===== config.mk =====
export PLATFORM = asap7
export DESIGN_NAME = instruction_fetch_unit_flat
export DESIGN_NICKNAME = d
export VERILOG_FILES = /design/src/rtl/cpu_types_pkg.sv /design/src/rtl/instruction_fetch_unit_if.sv /design/src/rtl/next_pc_calc.sv /design/src/rtl/instruction_fetch_unit.sv /design/src/flat_wrapper.sv
export SDC_FILE = /design/constraint.sdc
export NUM_CORES = 1
export LEC_CHECK = 0
export ABC_AREA = 1
export ABC_CLOCK_PERIOD_IN_PS = 385
export BUFFER_PORTS_ARGS = -buffer_cell BUFx3_ASAP7_75t_R
export CAP_MARGIN = 20
export CORE_MARGIN = 1
export CORE_UTILIZATION = 55
export CORNER = BC
export DETAILED_ROUTE_END_ITERATION = 12
export GPL_TIMING_DRIVEN = 0
export HOLD_SLACK_MARGIN = 10.0
export PLACE_DENSITY = 0.89
export REMOVE_ABC_BUFFERS = 1
export SYNTH_ARGS = -nofsm -noshare
export SYNTH_HDL_FRONTEND = slang
export SYNTH_SLANG_ARGS = --single-unit

===== constraint.sdc =====
# times in ps, capacitances in fF
create_clock -name CLK -period 385 [get_ports CLK]
set_clock_uncertainty 10 [all_clocks]
set_input_delay 77 -clock CLK [delete_from_list [all_inputs] [get_ports CLK]]
set_output_delay 77 -clock CLK [all_outputs]
set_load 2 [all_outputs]

===== src/rtl/cpu_types_pkg.sv =====
// Shared types and encodings for the fetch unit and control_unit.
package cpu_types_pkg;

  typedef enum logic [1:0] {
    FETCH = 2'd0,
    HOLD  = 2'd1,
    HALT  = 2'd2
  } fetch_state_t;

  // jumpSel encodings, shared with control_unit.
  localparam logic [1:0] JSEL_NPC  = 2'b00;
  localparam logic [1:0] JSEL_JUMP = 2'b01;
  localparam logic [1:0] JSEL_JR   = 2'b10;
  localparam logic [1:0] JSEL_BR   = 2'b11;

  // Sign-extended 16-bit branch offset, scaled to a byte offset.
  function automatic logic [31:0] branch_offset(input logic [15:0] imm);
    return {{14{imm[15]}}, imm, 2'b00};
  endfunction

endpackage


===== src/rtl/instruction_fetch_unit_if.sv =====
// Instruction-cache port: the fetch unit requests, the icache answers.
interface instruction_fetch_unit_if;
  logic        imemREN;
  logic [31:0] imemaddr;
  logic        ihit;
  logic [31:0] imemload;

  modport master (output imemREN, imemaddr, input ihit, imemload);
  modport slave  (input imemREN, imemaddr, output ihit, imemload);
endinterface


===== src/rtl/next_pc_calc.sv =====
// Combinational next-PC selection for sequential, jump, jr and branch flow.
module next_pc_calc
  import cpu_types_pkg::*;
(
  input  logic [31:0] pc,
  input  logic [1:0]  jumpSel,
  input  logic [25:0] imm26,
  input  logic [15:0] imm,
  input  logic [31:0] rs_data,
  input  logic        branch_taken,
  output logic [31:0] npc,
  output logic [31:0] next_pc
);

  assign npc = pc + 32'd4;

  // Select the target; all arithmetic wraps modulo 2^32.
  always_comb begin
    // NOTE: every output of a combinational block gets a default first so no path leaves it unassigned (which would infer a latch).
    next_pc = npc;
    unique case (jumpSel)
      JSEL_NPC:  next_pc = npc;
      JSEL_JUMP: next_pc = {npc[31:28], imm26, 2'b00};
      // Misaligned register targets are silently word-aligned.
      JSEL_JR:   next_pc = rs_data & 32'hFFFF_FFFC;
      JSEL_BR:   next_pc = branch_taken ? npc + branch_offset(imm) : npc;
      default:   next_pc = npc;
    endcase
  end

endmodule


===== src/rtl/instruction_fetch_unit.sv =====
// Fetches instruction words from the icache, holds the current one for the
// decoder until the datapath retires it, and registers the next PC.
module instruction_fetch_unit
  import cpu_types_pkg::*;
#(
  parameter logic [31:0] PC_INIT = 32'h0000_0000
) (
  input  logic                      CLK,
  input  logic                      RST,
  instruction_fetch_unit_if.master  imem,
  output logic [31:0]               instruction,
  output logic                      instr_valid,
  input  logic                      advance,
  input  logic [1:0]                jumpSel,
  input  logic [25:0]               imm26,
  input  logic [15:0]               imm,
  input  logic [31:0]               rs_data,
  input  logic                      branch_taken,
  input  logic                      halt,
  output logic [31:0]               pc,
  output logic [31:0]               npc,
  output logic                      halted
);

  fetch_state_t state_q, state_d;
  logic [31:0]  pc_q, pc_d;
  logic [31:0]  instr_q, instr_d;
  logic [31:0]  next_pc;

  next_pc_calc u_next_pc_calc (
    .pc           (pc_q),
    .jumpSel      (jumpSel),
    .imm26        (imm26),
    .imm          (imm),
    .rs_data      (rs_data),
    .branch_taken (branch_taken),
    .npc          (npc),
    .next_pc      (next_pc)
  );

  // State, PC and held-instruction registers with synchronous reset.
  always_ff @(posedge CLK) begin
    // NOTE: sequential state uses non-blocking assignments so every register samples pre-edge values.
    if (RST) begin
      state_q <= FETCH;
      pc_q    <= PC_INIT;
      instr_q <= '0;
    end else begin
      state_q <= state_d;
      pc_q    <= pc_d;
      instr_q <= instr_d;
    end
  end

  // Next-state and output decode; outputs depend only on registered state.
  always_comb begin
    state_d       = state_q;
    pc_d          = pc_q;
    instr_d       = instr_q;
    imem.imemREN  = 1'b0;
    instr_valid   = 1'b0;
    halted        = 1'b0;
    unique case (state_q)
      FETCH: begin
        imem.imemREN = 1'b1;
        if (imem.ihit) begin
          instr_d = imem.imemload;
          state_d = HOLD;
        end
      end
      HOLD: begin
        instr_valid = 1'b1;
        if (advance) begin
          if (halt) begin
            state_d = HALT;
          end else begin
            pc_d    = next_pc;
            state_d = FETCH;
          end
        end
      end
      HALT: begin
        halted = 1'b1;
      end
      default: begin
        state_d = FETCH;
      end
    endcase
  end

  assign imem.imemaddr = pc_q;
  assign pc            = pc_q;
  assign instruction   = instr_q;

endmodule


===== src/flat_wrapper.sv =====
// flat-port wrapper written by rule: the top's interface ports become plain ports
module instruction_fetch_unit_flat import cpu_types_pkg::*;
#(
  parameter logic [31:0] PC_INIT = 32'h0000_0000
)
  (CLK, RST, instruction, instr_valid, advance, jumpSel, imm26, imm, rs_data, branch_taken, halt, pc, npc, halted, imem_imemREN, imem_imemaddr, imem_ihit, imem_imemload);
  instruction_fetch_unit_if imem_i ();
  input  logic CLK;
  input  logic RST;
  output logic [31:0] instruction;
  output logic instr_valid;
  input  logic advance;
  input  logic [1:0] jumpSel;
  input  logic [25:0] imm26;
  input  logic [15:0] imm;
  input  logic [31:0] rs_data;
  input  logic branch_taken;
  input  logic halt;
  output logic [31:0] pc;
  output logic [31:0] npc;
  output logic halted;
  output wire logic [$bits(imem_i.imemREN)-1:0] imem_imemREN;
  output wire logic [$bits(imem_i.imemaddr)-1:0] imem_imemaddr;
  input wire logic [$bits(imem_i.ihit)-1:0] imem_ihit;
  input wire logic [$bits(imem_i.imemload)-1:0] imem_imemload;
  assign imem_imemREN = imem_i.imemREN;
  assign imem_imemaddr = imem_i.imemaddr;
  assign imem_i.ihit = imem_ihit;
  assign imem_i.imemload = imem_imemload;
  instruction_fetch_unit #(.PC_INIT(PC_INIT)) u_core (.CLK(CLK), .RST(RST), .imem(imem_i), .instruction(instruction), .instr_valid(instr_valid), .advance(advance), .jumpSel(jumpSel), .imm26(imm26), .imm(imm), .rs_data(rs_data), .branch_taken(branch_taken), .halt(halt), .pc(pc), .npc(npc), .halted(halted));
endmodule

; Word level (Yosys, flattened, before mapping)
; Index checks and enable logic that the tools add are counted.
[totals]
elab_cells = 28
register_bits = 66
in_bits = 114
[op_classes]
add_sub_neg = 2
n_eq_ne = 7
n_bitwise = 2
mux = 9
reduce_logical = 5
[op_table]
columns = op, count
row1 = $pmux W32 S4, 1
row2 = $add A32 B3 Y32 const B, 1
row3 = $add A32 B32 Y32, 1
row4 = $mux W32, 1
row5 = $eq A2 B2 Y1 const B, 3
row6 = $mux W2, 3
row7 = $pmux W2 S3, 1
row8 = $reduce_and A3 Y1, 2
row9 = $eq A2 B1 Y1 const B, 2
row10 = $logic_not A2 Y1, 2
row11 = $ne A2 B2 Y1 const B, 2
row12 = $mux W1, 3
row13 = $not A1 Y1, 2
row14 = $reduce_and A2 Y1, 1

; Longest topological paths before layout
; Gate-level depths: netlist of the first run.
[logic_depth]
ltp_word = 4
mapped_depth = 20
ltp_nobuf = 19

; Cells and area by module
; A second synthesis of the first run with hierarchy kept.
[hier_totals]
cells_unflattened = 1184
area_unflattened_um2 = 130.826
[modules_own_cells]
columns = mod, cells_each, area_each_um2, n_inst
row1 = next_pc_calc, 781, 77.318, 1
row2 = instruction_fetch_unit, 403, 53.509, 1

; Worst setup path after synthesis of the first run
; OpenSTA, ideal clock, no wires.
[synth_path]
path_type = flip-flop to flip-flop
startpoint = register u_core.pc_q[2] (netlist: u_core.imem.imemaddr[2])
endpoint = register u_core.pc_q[25] (netlist: u_core.imem.imemaddr[25])
period_less_slack_ps = 349.3
setup_ps = 15.4
n_path_buf = 1
stages_incl_launch_ff = 17
required_ps = 359.6
t_arrival_ps = 323.9
path_slack_ps = 35.7
cell_sequence = DFFHQNx1 BUFx6f NOR2x2 NAND2x2 NOR2x2 NAND2x2 XOR2x2 XOR2x2 NOR2x1 AOI21x1 INVx1 AO21x1 OAI21x1 NAND2x1 XOR2x2 OAI21x1 AOI21x1
[synth_via]
elab_chain_cells = 4
[synth_lines]
columns = element, line
row1 = from (decl), instruction_fetch_unit.sv:26  ; logic [31:0] pc_q, pc_d;
row2 = from (signal assigned), instruction_fetch_unit.sv:50  ; pc_q <= pc_d;
row3 = $add A32 B3 Y32 (*), next_pc_calc.sv:15  ; assign npc = pc + 32'd4;
row4 = $add A32 B32 Y32, next_pc_calc.sv:26  ; JSEL_BR: next_pc = branch_taken ? npc + branch_offset(imm) : npc;
row5 = $mux W32, next_pc_calc.sv:26
row6 = $pmux W32 S4 (*), next_pc_calc.sv:21  ; unique case (jumpSel)
; Every way passes the cells marked *; elsewhere a longest branch is shown, timed or not.
; A chain may end at the register's enable or synchronous reset.

; Worst setup path in the final report of the first run
[layout_path]
startpoint = register u_core.pc_q[8] (netlist: u_core.imem.imemaddr[8])
endpoint = output npc[27]
[layout_via]
elab_chain_cells = 1
[layout_lines]
columns = element, line
row1 = $add A32 B3 Y32, next_pc_calc.sv:15
row2 = to (decl), flat_wrapper.sv:20  ; output logic [31:0] npc;
; No other way between the ends.

==> impl_metrics.env, run 1 <==
export IMPL_postSynthRegisterBits=64
export IMPL_core_sq_um=191.1
export IMPL_fin_crit_ps=375.0
export IMPL_drt_initial_drc_count=165
export IMPL_cts_tree="built"
export IMPL_critPathRequiredTime_ps=298
export IMPL_netlist_cell_type_count=35
export IMPL_p_leak_uw=0.08608
export IMPL_tightest_slew_ps=215.4
export IMPL_num_rows=51
export IMPL_die_h_um=15.93
export IMPL_layout_nets=1283
export IMPL_htree_levels=3
export IMPL_area_growth_pct=20.06
export IMPL_rsz0062_at_grt="no"
export IMPL_dp_hpwl_um=2142
export IMPL_clkTransAtPathRegs_ps=20
export IMPL_worstPathMaxFanout=6
export IMPL_drive_gt1_share_pct=38.05
export IMPL_initial_core_util_pct=55.83
export IMPL_final_util_pct=67.03
export IMPL_clk_latency_ps=49
export IMPL_crit_path_end_kind="primary output"
export IMPL_root_buffer="BUFx4"
export IMPL_finalHoldViolations=0
export IMPL_drt_wl_total_um=2681
export IMPL_cts_buffer_depth=2
export IMPL_grt_pass1_wl_um=4139
export IMPL_fmax_mhz=2667
export IMPL_ys_seq_area_share_pct=17.49
export IMPL_vias_per_cell=7.017
export IMPL_cts_buffers_inserted=9
export IMPL_grt_max_degree=45
export IMPL_drc=0
export IMPL_postPlaceCellArea_sq_um=125.5
export IMPL_final_cell_mix="BUFx3 (237), INVx1 (172), NAND2x1 (148)"
export IMPL_first_pass_iters=4
export IMPL_whs_ps=32.11
export IMPL_slew_limit_headroom_pct=32.70
export IMPL_status="completed"
export IMPL_dp_cells=1257
export IMPL_synthesis_area_sq_um=106.7
export IMPL_min_path_type="in -> reg"
export IMPL_ys_warn_count=1
export IMPL_antenna_cells=0
export IMPL_grt_total_usage_pct=12.90
export IMPL_die_x_um=15.93
export IMPL_clock_sinks=64
export IMPL_final_area_sq_um=128.1
export IMPL_overflow=0
export IMPL_fillCellCount=992
export IMPL_fin_crit_sh_pct=97.39
export IMPL_crit_arrival_ps=288
export IMPL_maxCapViolCount=0
export IMPL_start_kind="register"
export IMPL_avgSynthCellArea_sq_um=0.1079
export IMPL_dieArea_sq_um=253.7
export IMPL_layout_cells_non_filler=1274
export IMPL_pin_count=245
export IMPL_ir_drop_mv=2.672
export IMPL_drt_wirelength_per_cell_um=2.104
export IMPL_setup_viol=0
export IMPL_syn_instance_count=989
export IMPL_postRouteAntennaNets=0
export IMPL_mostFrequentLayoutCell="BUFx3"
export IMPL_port_buffers=236
export IMPL_critical_path_class="reg -> out"
export IMPL_place_gp_congestion=0.6305
export IMPL_slew_violations=0
export IMPL_vias=8940
export IMPL_power_density_mw_per_mm2=6851
export IMPL_grt_pass1_vias=8543
[power by group]
part / switching [uW] / leakage (uW) / internal (uW) / total (uW)
Clock: 113 / 0.00214 / 154 / 267
Sequential: 12.0 / 0.0106 / 271 / 283
Combinational: 169 / 0.0734 / 159 / 328
Total: 293 / 0.0861 / 584 / 878
[registers in the layout (all words and copies together) (netlist names)]
| register | count |
|---|---|
| u_core.instruction | 32 |
| u_core.imem.imemaddr | 30 |
| u_core.state_q | 2 |
[synth_stat cells]
cell type,number,area (sq um)
AND2x2,28,2.449
AND3x1,12,1.050
AND4x1,6,0.6124
AO21x1,72,6.299
AO221x1,1,0.1458
AO22x1,1,0.1312
AO31x2,2,0.4666
AOI211x1,4,0.6998
AOI21x1,51,5.949
AOI221x1,20,4.082
AOI22x1,17,2.479
BUFx2,73,5.322
BUFx3,3,0.2624
BUFx6f,2,0.2916
DFFHQNx1,64,18.66
FAx1,2,0.4082
INVx1,172,7.523
INVx2,4,0.2333
MAJx2,1,0.1312
NAND2x1,148,12.95
NAND2x2,5,0.7290
NAND3x1,8,1.283
NOR2x1,84,7.348
NOR2x2,10,1.458
NOR3x1,6,0.9623
OA211x2,48,5.599
OA21x2,22,2.245
OAI21x1,54,6.299
OR2x2,3,0.2624
OR3x1,1,0.08748
OR4x1,1,0.1021
TIELOx1,1,0.04374
XNOR2x1,1,0.1750
XNOR2x2,3,0.4811
XOR2x2,59,9.462
[final cells by class]
class / count / area, sq um / share of cell area [%]
clock inverter: 3 / 0.2916 / 0.2277
inverter: 176 / 7.757 / 6.056
sequential: 64 / 18.72 / 14.62
clock buffer: 13 / 2.143 / 1.673
multi-input combinational: 670 / 74.36 / 58.05
tie: 6 / 0.2624 / 0.2049
timing repair buffer: 240 / 21.58 / 16.85
tap: 102 / 2.974 / 2.322
[critical path: stages, from the launching register on]
cell and delay (ps):
DFFHQNx1 61, NOR2x1 18, NAND2x1 16, NOR2x2 18, NAND2x2 23, NOR2x2 18
NAND2x2 19, XOR2x2 33, INVx1 12, BUFx3 16
[worst paths after layout]
check,depth (start not counted),end,slack (ps),startpoint
setup reg to reg,15,u_core.imem.imemaddr[25],17,u_core.imem.imemaddr[3]
hold / removal,3,u_core.imem.imemaddr[31],32,rs_data[31]
setup / recovery,9,npc[27],10,u_core.imem.imemaddr[8]
hold reg to reg,2,u_core.imem.imemaddr[29],36,u_core.imem.imemaddr[29]
[cells by family after synthesis]
group	after synthesis	synth area share, %
simple gates	312	27.46
compound gates	292	32.24
buf+inv	254	12.78
flops	64	17.49
xor+xnor	63	9.485
fa+ha+maj	3	0.5057
other cells	1	0.04100
[layer usage]
layer	wire length (um)	part of all wire, %	vias up	GRT usage [%]
M7	0	0	-	0
M6	0	0	0	0
M5	136	5.1	0	3.834
M4	417	16	155	6.453
M3	1259	47	669	26.18
M2	867	32	4606	26.37
M1	-	-	3510	-
[metrics by stage]
stage          worst slack, ps  power, uW  setup TNS (ps)
2_1_floorplan            19.12      510.9               0
3_3_place_gp            -29.24      617.9          -176.8
3_5_place_dp            -30.46      618.4          -195.5
4_1_cts                  5.097      877.9               0
5_1_grt                  2.145      898.7               0
6_report                 10.03      877.5               0
[timing repair]
action                     CTS  global route
setup buffers                1             0
gates resized for setup      1             3
pin swaps                    0             0
hold endpoints to repair     0             0
hold buffers                 0             0
setup endpoints to repair    9             5
Note: power is estimated with default switching activity, not from simulation.
==> run 2, diff against run 1 <==
Settings changed: CORE_UTILIZATION 55 to 56, PLACE_DENSITY 0.89 to 0.88, SYNTH_HIERARCHICAL set to 1, SYNTH_MINIMUM_KEEP_SIZE set to 0.
==> run 2 against run 1 <==
- utilization increased by 0.87 points
- die area increased by 18%
- via count increased by 22%
- wire length increased by 26%
- final cell count increased by 19%
- critical path depth increased by 9
- sequential cell count increased by 2
- first-iteration DRC count decreased by 25%
- clock power decreased by 3%
- maximum frequency decreased by 1.2%
- critical endpoint is now u_core/imem.imemaddr[21]
==> impl_metrics.env, run 2 <==
export IMPL_grt_total_usage_pct=12.95
export IMPL_root_buffer="BUFx4"
export IMPL_slew_violations=0
export IMPL_fin_crit_sh_pct=98.56
export IMPL_final_area_sq_um=156.3
export IMPL_fillCellCount=1126
export IMPL_postSynth_asyncResetShare_pct=0
export IMPL_clock_sinks=66
export IMPL_p_comb_share_pct=38.6
export IMPL_slowest_delay_ps=41
export IMPL_ys_seq_area_share_pct=14.71
export IMPL_drive_gt1_share_pct=39.50
export IMPL_cts_tree="built"
export IMPL_place_gp_congestion=0.5727
export IMPL_final_cell_mix="BUFx3 (291), INVx1 (165), OAI21x1 (141)"
export IMPL_crit_slowest_cell="DFFHQNx1"
export IMPL_maxCapViolCount=0
export IMPL_synthDominantCellAreaShare_pct=14.71
export IMPL_dp_hpwl_um=2616
export IMPL_critPathRequiredTime_ps=409
export IMPL_final_util_pct=67.90
export IMPL_initial_core_util_pct=56.82
export IMPL_tightest_slew_ps=215.1
export IMPL_postSynthRegisterBits=66
export IMPL_crit_arrival_ps=404
export IMPL_crit_path_end_kind="register"
export IMPL_netlist_cell_type_count=41
export IMPL_synthTopCellsByArea="DFFHQNx1 (15%), OAI21x1 (13%), AOI21x1 (9.1%), NAND2x1 (8.6%), NAND3x1 (7.6%)"
export IMPL_die_x_um=17.28
export IMPL_num_rows=56
export IMPL_dieArea_sq_um=298.7
export IMPL_switchingPower_uw=305.6
export IMPL_drc=0
export IMPL_cts_buffers_inserted=9
export IMPL_vias=10921
export IMPL_pin_count=245
export IMPL_status="completed"
export IMPL_yosysMostFrequentCell="INVx1"
export IMPL_pwr_share_seq_pct=32.2
export IMPL_ir_drop_mv=4.259
export IMPL_layout_nets=1516
export IMPL_grt_pass1_wl_um=5013
export IMPL_grt_pass1_vias=9891
export IMPL_crit_buf_inv=2
export IMPL_clk_latency_ps=48
export IMPL_p_clk_share_pct=29.2
export IMPL_drt_wirelength_per_cell_um=2.226
export IMPL_fmax_mhz=2635
export IMPL_clkTransAtPathRegs_ps=18
export IMPL_mostFrequentLayoutCell="BUFx3"
export IMPL_avgSynthCellArea_sq_um=0.1105
export IMPL_core_sq_um=230.2
export IMPL_p_leak_uw=0.1086
export IMPL_port_buffers=242
export IMPL_drt_wl_total_um=3377
export IMPL_synthTopCellsByCount="INVx1 (189), OAI21x1 (141), NAND2x1 (128)"
export IMPL_crit_path_frequent_cell="NAND2x1"
export IMPL_switching_share_pct=34.59
export IMPL_min_path_type="in -> reg"
export IMPL_postPlaceCellArea_sq_um=147.2
export IMPL_total_power_uw=883.4
export IMPL_htree_levels=3
export IMPL_yosys_most_used_dff="DFFHQNx1"
export IMPL_slew_limit_headroom_pct=32.79
export IMPL_first_pass_iters=4
export IMPL_start_kind="register"
export IMPL_synth_top_area_cell="DFFHQNx1"
export IMPL_finalHoldViolations=0
export IMPL_vias_per_cell=7.199
export IMPL_synthesis_area_sq_um=130.8
export IMPL_antenna_cells=0
export IMPL_power_density_mw_per_mm2=5651
export IMPL_overflow=0
export IMPL_rsz0062_at_grt="yes"
export IMPL_fin_crit_ps=379.5
export IMPL_postRouteAntennaNets=0
export IMPL_grt_max_degree=66
export IMPL_die_h_um=17.28
export IMPL_syn_instance_count=1184
export IMPL_critical_path_class="reg -> reg"
export IMPL_area_growth_pct=19.49
export IMPL_crit_family="simple AND/OR/NAND/NOR gates"
export IMPL_worstPathMaxFanout=5
export IMPL_crit_path_cell_trace="INVx2 -> NAND2x2 -> NOR2x2 -> NAND2x1 -> NOR2x1 -> XOR2x2 -> XOR2x2 -> NAND2x1 -> BUFx3 -> NOR2x1 -> AND3x1 -> NAND2x1 -> NAND2x1 -> AOI21x1 -> OA21x2 -> OAI21x1 -> NAND3x1 -> AOI21x1"
export IMPL_drt_initial_drc_count=123
export IMPL_setup_viol=0
export IMPL_ys_warn_count=34
export IMPL_power_internal_uw=577.7
export IMPL_cts_hold_buf=0
export IMPL_cts_buffer_depth=2
==> run 2: cell count changes after synthesis, sizes merged, moves of 17 or more <==
cell   previous run  this run
OA211            48         2
NAND3             8        64
NOR2             94       133
AO21             72        45
OAI21            54       141
AO221             1        18
AOI21            51       102
XOR2             59        32
INV             176       197
AND2             28        64
==> run 2: layout make-up <==
class | instances | area [sq um] | share of cell area [%]
inverters | 197 | 9.244 | 5.913
flip-flops and latches | 66 | 19.25 | 12.31
clock inverters | 3 | 0.4666 | 0.2985
repair buffers | 294 | 26.13 | 16.71
clock buffers | 13 | 2.100 | 1.343
well taps | 112 | 3.266 | 2.089
multi-input cells | 832 | 95.88 | 61.33
==> run 2: tightest hold or removal path: cells and delay by family <==
family	cells	cell delay [ps]
buf+inv	1	10
compound gates	1	8
simple gates	1	7
==> run 2: cell families after synthesis <==
logic type	after synthesis	share of synthesized area, %
AO/OA/AOI/OAI	350	30.75
XOR/XNOR	42	5.160
adder cells (fa/ha/maj)	4	0.5126
buffers and inverters	286	13.26
flip-flops	66	14.71
AND/OR/NAND/NOR	436	35.61
==> run 2: what timing repair did <==
| item | 4_1_cts | 5_1_grt |
|---|---|---|
| setup buffers | 9 | 41 |
| pin swaps | 12 | 42 |
| hold endpoints to repair | 0 | 0 |
| gates resized for setup | 26 | 32 |
| endpoints found under the setup margin | 18 | 16 |
==> run 2: power by group through the flow <==
stage / clock network (uW) / registers [uW] / logic [uW]
final: 258 / 284 / 341
after global routing: 264 / 285 / 352
after global placement: 0 / 293 / 326
after floorplan: 0 / 292 / 227
after detailed placement: 0 / 293 / 331
after CTS: 257 / 284 / 331
==> run 2: final timing paths <==
check	startpoint	endpoint	slack (ps)	cells past startpoint
setup / recovery	u_core/imem.imemaddr[2]	u_core/imem.imemaddr[21]	6	18
hold / removal	imem_imemload[0]	u_core/instruction[0]	31	3
hold reg to reg	u_core/instruction[1]	u_core/instruction[1]	38	2
setup reg to reg	u_core/imem.imemaddr[2]	u_core/imem.imemaddr[21]	6	18
==> run 2: through the flow <==
stage	worst slack [ps]	hold WS [ps]	std cells	setup TNS (ps)
after floorplan	5.420	36.88	1095	0
after global placement	-88.06	37.66	1449	-1054
after detailed placement	-89.36	38.20	1451	-1070
after CTS	0.5619	31.04	1476	0
after global routing	-2.473	30.43	1517	-5.832
final	5.543	31.48	1517	0
==> run 2: layer usage <==
metal / GRT usage (%) / routed length [um] / vias to the layer above
M4: 2.605 / 384 / 169
M5: 3.746 / 140 / 2
M2: 29.13 / 1169 / 5759
M3: 27.19 / 1682 / 786
M6: 0 / 0 / 0
M7: 0 / 0 / -
M1: - / - / 4205
==> run 3, diff against run 2 <==
Settings changed: RECOVER_POWER set to 100.
==> run 3 against run 2 <==
- the flow now finishes with violations (max-capacitance violations, max-slew violations)
- design area is 0.46% lower
- utilization is 0.31 points lower
- critical endpoint unchanged
- final cell count unchanged
- critical path depth did not move
- wire length rose by 0.24%
- maximum frequency down 0.21%
- non-clock buffer count is the same
- global-route usage is the same
- sequential share of layout area rose by 0.057 points
==> impl_metrics.env, run 3 (synthesized netlist as in run 2, its figures left out) <==
export IMPL_status="finished, violations left"
export IMPL_violations="max-capacitance violations, max-slew violations"
export IMPL_finalHoldViolations=0
export IMPL_tightest_slew_ps=330.0
export IMPL_worstPathMaxFanout=5
export IMPL_crit_arrival_ps=404
export IMPL_root_buffer="BUFx4"
export IMPL_core_sq_um=230.2
export IMPL_die_h_um=17.28
export IMPL_critPathRequiredTime_ps=409
export IMPL_crit_path_end_kind="register"
export IMPL_m4_length_um=406
export IMPL_drt_wl_total_um=3385
export IMPL_htree_levels=3
export IMPL_power_internal_uw=573.3
export IMPL_layout_cells_non_filler=1517
export IMPL_start_kind="register"
export IMPL_ir_drop_mv=4.178
export IMPL_grt_pass1_vias=9891
export IMPL_setup_viol=0
export IMPL_place_gp_congestion=0.5727
export IMPL_drc=0
export IMPL_pin_count=245
export IMPL_switchingPower_uw=305.3
export IMPL_die_x_um=17.28
export IMPL_grt_pass1_wl_um=5013
export IMPL_dp_slack_ps=-89.36
export IMPL_wl_m3_um=1686
export IMPL_dieArea_sq_um=298.7
export IMPL_fin_setup_tns_ps=0
export IMPL_grt_max_degree=66
export IMPL_clock_sinks=66
export IMPL_drt_initial_drc_count=153
export IMPL_clkTransAtPathRegs_ps=18
export IMPL_cts_tree="built"
export IMPL_dp_hpwl_um=2616
export IMPL_fin_crit_sh_pct=98.77
export IMPL_slew_limit_headroom_pct=-3.120
export IMPL_layout_nets=1516
export IMPL_overflow=0
export IMPL_num_rows=56
export IMPL_p_comb_share_pct=38.2
export IMPL_vias=11042
export IMPL_critical_path_class="reg -> reg"
export IMPL_dp_cells=1451
export IMPL_power_density_mw_per_mm2=5646
export IMPL_initial_core_util_pct=56.82
export IMPL_drive_gt1_share_pct=39.43
export IMPL_area_growth_pct=18.95
export IMPL_postRouteAntennaNets=0
export IMPL_p_leak_uw=0.1073
export IMPL_mostFrequentLayoutCell="BUFx3"
export IMPL_vias_per_cell=7.279
export IMPL_fin_crit_ps=380.3
export IMPL_drt_m2_wl_um=1155
export IMPL_slew_violations=35
export IMPL_cts_buffer_depth=2
export IMPL_p_clk_share_pct=29.4
export IMPL_fmax_mhz=2630
export IMPL_first_pass_iters=4
export IMPL_rsz0062_at_grt="yes"
export IMPL_switching_share_pct=34.74
export IMPL_port_buffers=242
export IMPL_cts_buffers_inserted=9
export IMPL_grt_total_usage_pct=12.95
export IMPL_clk_latency_ps=48
export IMPL_antenna_cells=0
export IMPL_maxCapViolCount=1
export IMPL_min_path_type="in -> reg"
export IMPL_layout_setup_ws_ps=4.743
export IMPL_pwr_share_seq_pct=32.4
export IMPL_drt_wirelength_per_cell_um=2.231
export IMPL_final_cell_mix="BUFx3 (246), INVx1 (165), OAI21x1 (141)"
==> run 3: path summary, 6_finish.rpt <==
check | end | slack (ps) | from | depth (start not counted)
hold reg to reg | u_core/instruction[1] | 38 | u_core/instruction[1] | 2
setup / recovery | u_core/imem.imemaddr[21] | 5 | u_core/imem.imemaddr[2] | 18
hold / removal | u_core/instruction[25] | 32 | imem_imemload[25] | 3
setup reg to reg | u_core/imem.imemaddr[21] | 5 | u_core/imem.imemaddr[2] | 18
==> run 3: power groups by stage <==
stage          clock network, uW  registers, uW  logic, uW
2_1_floorplan                  0            292        227
3_3_place_gp                   0            293        326
3_5_place_dp                   0            293        331
4_1_cts                      257            284        331
5_1_grt                      264            285        347
6_report                     258            284        336
==> run 3: metal layers <==
| layer | GRT usage, % | vias to the layer above |
|---|---|---|
| M2 | 29.13 | 5823 |
| M5 | 3.746 | 2 |
| M4 | 2.605 | 169 |
| M3 | 27.19 | 843 |
| M6 | 0 | 0 |
| M7 | 0 | - |
| M1 | - | 4205 |
==> run 3: critical path, cell delays in order (launching register included) <==
cell      delay (ps)
DFFHQNx1          41
INVx2             13
NAND2x2           18
NOR2x2            22
NAND2x1           21
NOR2x1            16
XOR2x2            33
XOR2x2            32
NAND2x1           15
BUFx3             17
NOR2x1            12
AND3x1            24
NAND2x1           11
NAND2x1           15
AOI21x1            8
OA21x2            19
OAI21x1           11
NAND3x1           10
AOI21x1           12
==> run 3: cell type report <==
cell class,instances,area [sq um]
Clock buffer,13,2.100
Clock inverter,3,0.4666
Fill cell,1165,74.64
Inverter,197,9.244
Multi-Input combinational cell,832,95.82
Sequential cell,66,19.25
Tap cell,112,3.266
Timing Repair Buffer,294,25.47
==> run 3: timing repair <==
| item | 4_1_cts | 5_1_grt |
|---|---|---|
| pin swaps | 12 | 42 |
| gates resized for setup | 26 | 32 |
| setup endpoints to repair | 18 | 16 |
| setup buffers | 9 | 41 |
| hold buffers | 0 | 0 |
==> run 3: per-stage QoR <==
stage	hold slack (ps)	area, sq um	power [uW]	util [%]
after floorplan	36.88	122.3	519.2	-
after global placement	37.66	146.7	618.7	63.72
after detailed placement	38.20	147.2	624.5	63.94
after CTS	31.04	151.3	872.9	65.73
after global routing	30.43	155.6	896.1	67.58
final	32.07	155.6	878.6	67.58
